**src/rtl/instr_fetch.sv**
```systemverilog
// Instruction fetch: one outstanding memory read feeding a small
// in-order fetch queue, with redirect flush and in-flight drop.
module instr_fetch #(
  parameter int DEPTH = 4
) (
  input  logic        clk,
  input  logic        reset,
  input  logic [31:0] pc_index,
  input  logic        pc_valid,
  output logic        pc_ready,
  output logic        mem_req,
  output logic [31:0] mem_addr,
  input  logic        mem_ack,
  input  logic [31:0] mem_rdata,
  input  logic        redirect,
  output logic        inst_valid,
  input  logic        inst_ready,
  output logic [31:0] inst_data,
  output logic [31:0] inst_pc
);

  localparam int PW = $clog2(DEPTH);
  localparam int CW = PW + 1;

  typedef enum logic [1:0] {
    IDLE,
    REQ,
    DROP
  } state_e;

  state_e        state_q;
  logic [31:0]   idx_q;
  logic          mem_req_q;
  logic [31:0]   mem_addr_q;

  logic [PW-1:0] wr_ptr_q, wr_ptr_d;
  logic [PW-1:0] rd_ptr_q, rd_ptr_d;
  logic [CW-1:0] count_q, count_d;

  logic [31:0]   data_q [DEPTH];
  logic [31:0]   pc_q   [DEPTH];

  logic          accept;
  logic          push;
  logic          pop;

  assign pc_ready = (state_q == IDLE)
                  & (count_q < CW'(DEPTH))
                  & ~redirect;

  assign accept = pc_valid & pc_ready;

  // A response is only kept when it answers a live request.
  assign push = reset & (state_q == REQ)
              & mem_ack & ~redirect;

  assign inst_valid = (count_q != '0);
  assign pop = inst_valid & inst_ready & ~redirect;

  assign mem_req  = mem_req_q;
  assign mem_addr = mem_addr_q;

  assign inst_data = inst_valid ? data_q[rd_ptr_q] : '0;
  assign inst_pc   = inst_valid ? pc_q[rd_ptr_q]   : '0;

  always_ff @(posedge clk) begin
    if (!reset) begin
      state_q    <= IDLE;
      idx_q      <= '0;
      mem_req_q  <= 1'b0;
      mem_addr_q <= '0;
    end else begin
      case (state_q)
        IDLE: begin
          if (accept) begin
            idx_q      <= pc_index;
            mem_addr_q <= {pc_index[29:0], 2'b00};
            mem_req_q  <= 1'b1;
            state_q    <= REQ;
          end
        end
        REQ: begin
          if (mem_ack) begin
            mem_req_q <= 1'b0;
            state_q   <= IDLE;
          end else if (redirect) begin
            state_q <= DROP;
          end
        end
        DROP: begin
          if (mem_ack) begin
            mem_req_q <= 1'b0;
            state_q   <= IDLE;
          end
        end
        default: begin
          mem_req_q <= 1'b0;
          state_q   <= IDLE;
        end
      endcase
    end
  end

  always_comb begin
    wr_ptr_d = wr_ptr_q;
    rd_ptr_d = rd_ptr_q;
    count_d  = count_q;
    if (redirect) begin
      wr_ptr_d = '0;
      rd_ptr_d = '0;
      count_d  = '0;
    end else begin
      if (push) wr_ptr_d = wr_ptr_q + PW'(1);
      if (pop)  rd_ptr_d = rd_ptr_q + PW'(1);
      unique case ({push, pop})
        2'b10:   count_d = count_q + CW'(1);
        2'b01:   count_d = count_q - CW'(1);
        default: count_d = count_q;
      endcase
    end
  end

  always_ff @(posedge clk) begin
    if (!reset) begin
      wr_ptr_q <= '0;
      rd_ptr_q <= '0;
      count_q  <= '0;
    end else begin
      wr_ptr_q <= wr_ptr_d;
      rd_ptr_q <= rd_ptr_d;
      count_q  <= count_d;
    end
  end

  // Storage needs no reset; the read side is gated by inst_valid.
  always_ff @(posedge clk) begin
    if (push) begin
      data_q[wr_ptr_q] <= mem_rdata;
      pc_q[wr_ptr_q]   <= idx_q;
    end
  end

endmodule

```
**config.mk**
```make
export PLATFORM = ihp-sg13g2
export DESIGN_NAME = instr_fetch
export DESIGN_NICKNAME = d
export VERILOG_FILES = /design/src/rtl/instr_fetch.sv
export SDC_FILE = /design/constraint.sdc
export NUM_CORES = 1
export LEC_CHECK = 0
export BUFFER_PORTS_ARGS = -buffer_cell sg13g2_buf_2
export CORE_UTILIZATION = 55
export CTS_BUF_LIST = sg13g2_buf_2 sg13g2_buf_4 sg13g2_buf_8
export CTS_CLUSTER_DIAMETER = 100
export DETAILED_ROUTE_END_ITERATION = 6
export MAX_ROUTING_LAYER = Metal4
export PLACE_DENSITY = 0.78
export RECOVER_POWER = 100
export SYNTH_ARGS = -nofsm -noshare
export SYNTH_HDL_FRONTEND = slang
export SYNTH_SLANG_ARGS = --single-unit
```
**constraint.sdc**
```tcl
create_clock -name clk -period 3.58 [get_ports clk]
set_clock_uncertainty 0.1 [all_clocks]
set_input_delay 0.716 -clock clk [delete_from_list [all_inputs] [get_ports clk]]
set_output_delay 0.716 -clock clk [all_outputs]
set_load 0.02 [all_outputs]
```
==> results_dict.tcl, run 1 <==
set metrics [dict create \
    fmax_mhz 380 \
    synth_top_area_share_pct 57.5 \
    synth_area_sq_mm 0.0255 \
    gp_congestion 0.629 \
    dp_hpwl_um 31800 \
    drv_fanout 0 \
    tightest_slew_ns 0.496 \
    power.density_mw_per_mm2 236 \
    ios 169 \
    yosysMostFrequentCell "dfrbpq_1" \
    cts.sinks 300 \
    fin_tns_setup_ns 0 \
    hold_class "flip-flop to flip-flop" \
    drc 0 \
    path_class "flip-flop to output pin" \
    portBuffers 166 \
    post-route-period-util_pct 73.5 \
    switchingPower_mw 0.993 \
    finalSetupViolCount 0 \
    ys_top_cells_by_area "dfrbpq_1 (58%), mux2_1 (18%), mux4_1 (9.5%)" \
    intPower_mw 5.87 \
    ys_types 30 \
    end_kind "output pin" \
    placed_area_sq_mm 0.0281 \
    grt_max_degree 9 \
    path_common_cell "buf_1" \
    htreeDepth 3 \
    cts_tree "done" \
    cp.arrival_ns 1.81 \
    cts_buffers 47 \
    critical_path_buf_inv_count 3 \
    crit_family "buffers and inverters" \
    seqPwrFrac_pct 69.2 \
    leakagePower_nw 1200 \
    outcome "complete, no violations" \
    fin_nets 1515 \
    root_buffer "buf_8" \
    clk-insertion-delay-late_ns 0.28 \
    ant_nets 0 \
    tap_cells 0 \
    seq_area_frac_synth_pct 57.5 \
    wire_per_inst_um 28.3 \
    dp_worst_setup_slack_ns 1.10 \
    p_comb_share_pct 4.3 \
    antennaDiodeCount 0 \
    ys_ff_latch 300 \
    fin_area_sq_mm 0.0291 \
    core_area_sq_mm 0.0455 \
    cp-start-kind "flip-flop" \
    die_area_sq_mm 0.0628 \
    grt_pass1_vias 9094 \
    synth_top_area_cell "dfrbpq_1" \
    grt-ovfl-total 0 \
    track_usage_pct 12.0 \
    cts.clk_slew.worst_paths_ns 0.03 \
    cts-resized-gates 0 \
    wl_um 41000 \
    switching_share_pct 14.5 \
    rsz0062_at_grt "false" \
    synth.avg_cell_area_sq_um 27.1 \
    worst_hold_slack_ns 0.216 \
    final_core_util_pct 63.8 \
    drt_iter0_drc 357 \
    fin_ws_ns 0.950 \
    ir_drop_mv 2.96 \
    finalHoldViolations 0 \
    grt_first_pass_wirelength_um 64400 \
    rows 56 \
    via_per_inst 5.62 \
    drv_slew 0 \
    antenna_found_initial 0 \
    area_growth_pct 13.7 \
    final_layout_size_suffix_gt1_share_pct 8.16 \
    syn_inst 942 \
    dr.pass1.iters 4 \
    synth_common_cells "dfrbpq_1 (300), mux2_1 (257), and2_1 (64), mux4_1 (64), buf_1 (55)" \
    worstPathRequired_ns 2.76 \
    slew_headroom_pct 80.2 \
    cts_setup_buffers 0 \
    die_x_um 251 \
    synth_flop_cell "dfrbpq_1" \
    clkPwrFrac_pct 26.5 \
    initial_core_util_pct 56.1 \
    worstPathCellList "buf_1, buf_1, mux4_1, and2_1, buf_1" \
    cp_slowest_stage_delay_ns 0.35 \
    num_vias 8130 \
    die_h_um 251 \
    fin_crit_ns 2.63 \
    yosys_warnings 1 \
    crit_fanout 7 \
    cp_slowest_cell "buf_1" \
    hold_buffers 0 \
    cap_viol_max_count 0 \
    clock_path_buffers 3 \
]
## state kept, by name, summed over array words and instances (netlist names), named ones only
signal    flops
count_q       3
state_q       2
rd_ptr_q      2
pc_q        128
idx_q        32
mem_req       1
wr_ptr_q      2
data_q      128
## worst register-to-register path: cells and delay by family, from the launching register on
kind                   cells  stage delay, ns
AOI/OAI and AO/OA          1            0.09
buffers and inverters      4            0.87
DFF                        1            0.25
and+or+nand+nor            2            0.58
## power by group through the flow
stage               sequential [mW]  clock (mW)  combinational [mW]
floorplan                      4.77           0               0.231
global placement               4.79           0               0.292
detailed placement             4.79           0               0.298
CTS                            4.75        1.85               0.299
global route                   4.75        1.97               0.330
finish                         4.75        1.82               0.298
## final timing paths
| path | from | end | slack [ns] | depth (start not counted) |
|---|---|---|---|---|
| setup / recovery | flip-flop | inst_data[25] | 0.95 | 5 |
| hold / removal | pc_q[1][8]$_DFFE_PP_ | pc_q[1][8]$_DFFE_PP_ | 0.22 | 1 |
| setup reg to reg | count_q[2]$_SDFFE_PP0P_ | idx_q[26]$_SDFFE_PN0P_ | 1.56 | 7 |
| hold reg to reg | pc_q[1][8]$_DFFE_PP_ | pc_q[1][8]$_DFFE_PP_ | 0.22 | 1 |
## stage by stage
| stage | power [mW] | cells |
|---|---|---|
| 2_1_floorplan | 5.00 | 1242 |
| 3_5_place_dp | 5.09 | 1396 |
| 6_report | 6.86 | 1446 |
| 4_1_cts | 6.90 | 1446 |
| 3_3_place_gp | 5.08 | 1396 |
| 5_1_grt | 7.06 | 1446 |
## cell families after synthesis
family,count (synthesis),synth area share (%)
muxes,321,27.8
DFF,300,57.5
and+or+nand+nor,162,5.52
buffers and inverters,110,7.29
AOI/OAI and AO/OA,43,1.58
xor gates and xnor gates,4,0.227
other,2,0.0568
## area by class of cell
class / instances / area [sq um]
inverter: 6 / 32.7
fill: 2150 / 16500
timing repair buffer: 258 / 1990
clock inverter: 1 / 10.9
sequential: 300 / 14700
tie: 302 / 2190
clock buffer: 49 / 1160
multi-input combinational: 530 / 8970
## routing by layer
metal	part of all wire (%)	wire, um	vias to the layer above	global-route usage (%)
Metal2	55	22500	3699	21.4
Metal1	-	-	4367	-
Metal3	44	18200	64	14.0
Metal5	0	0	-	-
Metal4	0.71	292	0	0
## placed cells by master (no fill, tap or decap), drive strengths merged
master    n
mux4     64
tielo     2
or2       1
nor4      2
nand2    36
a22oi     1
o21ai     1
a21o      3
tiehi   300
dfrbpq  300
nor2b     3
nor3      2
nor2      8
mux2    257
nand4     1
and3      1
nand3    38
a21oi    38
nand2b    4
buf     307
xor2      2
inv       7
xnor2     2
nand3b    2
and2     64
Note: power is estimated with default switching activity, not from simulation.
==> inputs of run 2 (changes only) <==
- ABC_AREA: unset -> 1
- CORE_UTILIZATION: 55 -> 54
- PLACE_DENSITY: 0.78 -> 0.8
- clock period: 3.58 -> 2.2 ns (I/O delays scaled with it)
==> run 2 against run 1 <==
Compared with the run above: total power increased by 64%; sequential share of layout area shrank 2.3 points; wire length up 17%; final cell count is 50% higher; first-iteration DRC count grew 74%; critical path depth is 3 higher; via count grew 44%; clock power rose by 64%; hold slack worse by 0.028 ns; utilization rose by 1.3 points; cell area up 4.7%; critical endpoint is now inst_data[17]; largest cell class unchanged.
==> results_dict.tcl, run 2 <==
set metrics [dict create \
    outcome "complete, no violations" \
    drc 0 \
    slew_headroom_pct 90.5 \
    wl_um 47900 \
    seq_area_frac_synth_pct 57.4 \
    htreeDepth 3 \
    syn_inst 1610 \
    cts-resized-gates 0 \
    final_layout_size_suffix_gt1_share_pct 7.75 \
    critical_path_depth 8 \
    switching_share_pct 15.5 \
    multi_input_area_sq_mm 0.00874 \
    cts.sinks 300 \
    p_comb_share_pct 4.8 \
    drv_slew 0 \
    cap_viol_max_count 0 \
    ys_types 26 \
    gr-usage-metal2_pct 24.1 \
    final_common_cell "o21ai_1" \
    cp_slowest_stage_delay_ns 0.24 \
    clkPwrFrac_pct 26.4 \
    wire_per_inst_um 22.1 \
    fmax_mhz 488 \
    ant_nets 0 \
    synth_top_area_cell "dfrbpq_1" \
    hold_class "flip-flop to flip-flop" \
    synth_area_sq_mm 0.0256 \
    cp_slowest_cell "dfrbpq_1" \
    area_growth_pct 18.9 \
    r2r_slack_ns 0.48 \
    dr.pass1.iters 4 \
    cts.clk_slew.worst_paths_ns 0.03 \
    synth_flop_cell "dfrbpq_1" \
    fin_ws_ns 0.153 \
    r2r-start "state_q[1]$_SDFFE_PN0P_" \
    synth_comb_area_leader "compound AO/OA/AOI/OAI gates" \
    worstPathCellList "inv_2, buf_2, buf_1, buf_2, a21oi_1, o21ai_1, a21oi_1, buf_2" \
    track_usage_pct 13.4 \
    grt_first_pass_wirelength_um 76600 \
    leakagePower_nw 1150 \
    final_core_util_pct 65.1 \
    finalHoldViolations 0 \
    die_x_um 253 \
    crit_family "buffers and inverters" \
    critical_path_buf_inv_count 5 \
    grt_max_degree 9 \
    gp_congestion 0.686 \
    cts_setup_buffers 0 \
    path_class "flip-flop to output pin" \
    ys_ff_latch 300 \
    tap_cells 0 \
    rows 57 \
    seq_area_sq_mm 0.0147 \
    switchingPower_mw 1.75 \
    dp_worst_setup_slack_ns 0.279 \
    worstPathRequired_ns 1.66 \
    min_to "pc_q[0][27]$_DFFE_PP_" \
    antenna_found_initial 0 \
    via_per_inst 5.39 \
    intPower_mw 9.53 \
    cts_buffers 47 \
    cp-start-kind "flip-flop" \
    num_vias 11700 \
    grt-ovfl-total 0 \
    metal4_usage_pct 0 \
    top_regs "data_q x128, pc_q x128, idx_q x32" \
    hp-start "pc_q[0][27]$_DFFE_PP_" \
    final_cell_mix "o21ai_1 (352), dfrbpq_1 (300), tiehi (300), nand2_1 (273), buf_1 (243)" \
    dp_hpwl_um 37400 \
    core_area_sq_mm 0.0467 \
    synth_common_cells "o21ai_1 (352), dfrbpq_1 (300), nand2_1 (273)" \
    tightest_slew_ns 0.239 \
    yosysMostFrequentCell "o21ai_1" \
    yosys.area_share.simple_pct 15.8 \
    power.density_mw_per_mm2 371 \
    rr_endpoint "data_q[2][15]$_DFFE_PP_" \
    fin_nets 2236 \
    finalSetupViolCount 0 \
    synthMuxAreaShare_pct 0 \
    synth_top_area_share_pct 57.4 \
    grt_pass1_vias 12100 \
    yosys_warnings 1 \
    root_buffer "buf_8" \
    grt_busiest_layer "Metal2" \
    end_kind "output pin" \
    seqPwrFrac_pct 68.7 \
    die_h_um 253 \
    ys_top_cells_by_area "dfrbpq_1 (57%), o21ai_1 (12%), nand2_1 (7.7%)" \
    ios 169 \
    crit_fanout 8 \
    drt_iter0_drc 621 \
    die_area_sq_mm 0.0638 \
    ff2ff_path_depth 9 \
    fin_tns_setup_ns 0 \
    initial_core_util_pct 54.7 \
    synth-compound-area-share_pct 18.4 \
    antennaDiodeCount 0 \
    path_common_cell "buf_2" \
    portBuffers 166 \
    n_fill_cell 2402 \
    globalRoutemetal3Util_pct 15.6 \
    drv_fanout 0 \
    synthXorXnorAreaFrac_pct 0.0567 \
    clk-insertion-delay-late_ns 0.28 \
    post-route-period-util_pct 93.0 \
    cp.arrival_ns 1.51 \
    hold_buffers 0 \
    ir_drop_mv 9.78 \
    whs_path_depth 2 \
    synth.avg_cell_area_sq_um 15.9 \
    cts_tree "done" \
    rsz0062_at_grt "false" \
    fin_crit_ns 2.05 \
    clock_path_buffers 3 \
]
==> run 2: kinds of logic (layout without fill, tap and decap cells) <==
| kind of cell | count (synthesis) | count (layout) |
|---|---|---|
| buffers and inverters | 291 | 548 |
| xor gates and xnor gates | 1 | 1 |
| and+or+nand+nor | 499 | 499 |
| other | 2 | 302 |
| AOI/OAI and AO/OA | 517 | 517 |
| DFF | 300 | 300 |
==> run 2: power by group through the flow <==
stage	clock [mW]	sequential, mW	combinational, mW
global placement	0	7.82	0.521
finish	2.98	7.75	0.544
global route	3.22	7.76	0.618
detailed placement	0	7.82	0.541
CTS	3.02	7.75	0.544
floorplan	0	7.80	0.392
==> run 2: worst register-to-register path, stage by stage, from the launching register on <==
cell      delay, ns
dfrbpq_1       0.19
inv_1          0.07
nand3_1        0.11
nor2_1         0.20
nand3_1        0.13
buf_1          0.18
buf_1          0.21
buf_1          0.15
buf_1          0.13
o21ai_1        0.11
==> run 2: per-stage QoR <==
stage / hold slack (ns) / instance area, sq um / total power [mW] / instances
2_1_floorplan: 0.165 / 27800 / 8.19 / 1910
3_3_place_gp: 0.175 / 29400 / 8.34 / 2117
3_5_place_dp: 0.179 / 29400 / 8.37 / 2117
4_1_cts: 0.189 / 30600 / 11.3 / 2167
5_1_grt: 0.197 / 30400 / 11.6 / 2167
6_report: 0.188 / 30400 / 11.3 / 2167
==> run 2: worst max-delay path by stage <==
stage,start,end,slack (ns)
2_1_floorplan,reset,data_q[3][0]$_DFFE_PP_,0.73
3_3_place_gp,reset,data_q[3][3]$_DFFE_PP_,0.35
3_5_place_dp,reset,data_q[1][12]$_DFFE_PP_,0.28
4_1_cts,flip-flop,inst_data[18],0.005
5_1_grt,flip-flop,inst_data[18],0.001
6_report,flip-flop,inst_data[17],0.15
==> run 2: area by class of cell <==
type | instances | area share (%)
flip-flops and latches | 300 | 48.3
multi-input cells | 1017 | 28.7
repair buffers | 357 | 9.41
tie cells | 302 | 7.20
clock buffers | 49 | 3.80
inverters | 141 | 2.53
clock inverters | 1 | 0.0358
==> run 2: metal layers <==
layer | vias to the layer above | wire length [um]
Metal1 | 6300 | -
Metal2 | 5223 | 25800
Metal3 | 167 | 21200
Metal4 | 0 | 868
Metal5 | - | 0
==> inputs of run 3 (changes only) <==
- CELL_PAD_IN_SITES_DETAIL_PLACEMENT: unset -> 1
- CELL_PAD_IN_SITES_GLOBAL_PLACEMENT: unset -> 1
- CORE_UTILIZATION: 54 -> 43
- PLACE_DENSITY: 0.8 -> unset
- PLACE_DENSITY_LB_ADDON: unset -> 0.1
- SETUP_SLACK_MARGIN: unset -> 0.2
==> run 3 against run 2 <==
Compared with the run above: combinational power increased by 1%; register-to-register slack worse by 0.06 ns; worst setup slack improved by 0.065 ns; clock-buffer cell count is 1 higher; via count decreased by 1.6%; clock power up 2%; largest power group unchanged.
==> results_dict.tcl, run 3 (synthesized netlist as in run 2, its figures left out) <==
set metrics [dict create \
    critical_path_depth 8 \
    leakagePower_nw 1690 \
    antennaDiodeCount 0 \
    drv_slew 0 \
    fin_tns_setup_ns 0 \
    core_area_sq_mm 0.0589 \
    end_kind "output pin" \
    post-route-period-util_pct 90.1 \
    drc 0 \
    path_class "flip-flop to output pin" \
    cp_slowest_stage_delay_ns 0.26 \
    area_growth_pct 19.9 \
    crit_family "buffers and inverters" \
    finalHoldViolations 0 \
    rows 64 \
    via_per_inst 5.28 \
    cts_setup_buffers 0 \
    power.density_mw_per_mm2 370 \
    fin_nets 2245 \
    clk-insertion-delay-late_ns 0.28 \
    cp-start-kind "flip-flop" \
    hold_buffers 0 \
    die_h_um 279 \
    top_regs "data_q x128, pc_q x128, idx_q x32" \
    tightest_slew_ns 0.270 \
    cts_tree "done" \
    final_common_cell "o21ai_1" \
    drt_iter0_drc 397 \
    fmax_mhz 504 \
    ios 169 \
    die_area_sq_mm 0.0778 \
    rsz0062_at_grt "true" \
    final_cell_mix "o21ai_1 (352), dfrbpq_1 (300), tiehi (300), nand2_1 (274), buf_1 (245)" \
    worstPathCellList "inv_4, buf_8, buf_2, buf_1, nand2b_1, nand3_1, a21oi_1, buf_1" \
    dp_hpwl_um 40900 \
    root_buffer "buf_8" \
    clock_path_buffers 3 \
    gp_congestion 0.640 \
    final_layout_size_suffix_gt1_share_pct 8.45 \
    ir_drop_mv 12.7 \
    track_usage_pct 12.1 \
    fin_crit_ns 1.98 \
    grt_pass1_vias 12500 \
    placed_area_sq_mm 0.0296 \
    grt-ovfl-total 0 \
    cp.arrival_ns 1.44 \
    ff2ff_path_depth 9 \
    n_fill_cell 4116 \
    final_core_util_pct 52.1 \
    fin_area_sq_mm 0.0307 \
    num_vias 11500 \
    outcome "complete, no violations" \
    antenna_found_initial 0 \
    r2r_slack_ns 0.42 \
    slew_headroom_pct 89.2 \
    worstPathRequired_ns 1.66 \
    cap_viol_max_count 0 \
    grt_first_pass_wirelength_um 81900 \
    crit_fanout 8 \
    drv_fanout 0 \
    wl_um 52200 \
    path_common_cell "buf_1" \
    wire_per_inst_um 24.0 \
    critical_path_buf_inv_count 5 \
    cp_slowest_cell "dfrbpq_1" \
    whs_path_depth 2 \
    tap_cells 0 \
    ant_nets 0 \
    dr.pass1.iters 4 \
    htreeDepth 3 \
    die_x_um 279 \
    cts.clk_slew.worst_paths_ns 0.03 \
    cts_buffers 47 \
    grt_max_degree 9 \
    hold_class "flip-flop to flip-flop" \
    finalSetupViolCount 0 \
    cts.sinks 300 \
    portBuffers 166 \
    initial_core_util_pct 43.5 \
]
[run 3: cell count changes in the layout (fill, tap and decap cells not counted), moves of 3 or more]
cell	change
a21oi_1	-6
inv_1	-3
a21oi_2	+6
inv_4	+3
buf_8	+7
buf_2	-5
buf_4	+6
[run 3: final cells by class]
class / instances / area, sq um / share of cell area (%)
sequential: 300 / 14700 / 47.9
multi-input combinational: 1017 / 8770 / 28.6
timing repair buffer: 366 / 3060 / 9.97
tie: 302 / 2190 / 7.14
clock buffer: 50 / 1180 / 3.84
inverter: 141 / 791 / 2.58
clock inverter: 1 / 5.44 / 0.0177
[run 3: metal layers]
metal,wire length (um),part of all wire (%),vias to the layer above,global-route usage [%]
Metal1,-,-,6313,-
Metal2,28900,55,5125,21.3
Metal3,22800,44,67,14.2
Metal4,396,0.76,0,0.111
Metal5,0,0,-,-
[run 3: power by group]
part           internal [mW]  total [mW]  switching (mW)
Combinational          0.202       0.552           0.350
Clock                   1.68        3.04            1.37
Sequential              7.68        7.75          0.0677
Total                   9.56        11.3            1.78
[run 3: path summary, 6_finish.rpt]
path                                 from                      end
setup / recovery                flip-flop              inst_pc[20]
hold reg to reg     pc_q[0][19]$_DFFE_PP_    pc_q[0][19]$_DFFE_PP_
setup reg to reg  state_q[1]$_SDFFE_PN0P_  data_q[3][23]$_DFFE_PP_
hold / removal      pc_q[0][19]$_DFFE_PP_    pc_q[0][19]$_DFFE_PP_
[run 3: metrics by stage]
| step | cells | setup slack (ns) | hold slack (ns) | power, mW |
|---|---|---|---|---|
| final | 2177 | 0.218 | 0.187 | 11.3 |
| after CTS | 2177 | 0.209 | 0.189 | 11.4 |
| after global placement | 2124 | 0.331 | 0.175 | 8.36 |
| after floorplan | 1910 | 0.734 | 0.165 | 8.19 |
| after detailed placement | 2126 | 0.166 | 0.179 | 8.38 |
| after global routing | 2177 | 0.0834 | 0.202 | 11.7 |
[run 3: timing repair]
action / CTS / global route
gates resized for setup: 13 / 26
setup endpoints to repair: 58 / 48
hold endpoints to repair: 0 / 0
pin swaps: 0 / 0
gates cloned: 0 / 0
[run 3: worst min-delay path, stage by stage (launching register included)]
cell	delay, ns
dfrbpq_1	0.17
nand2_1	0.04
o21ai_1	0.04
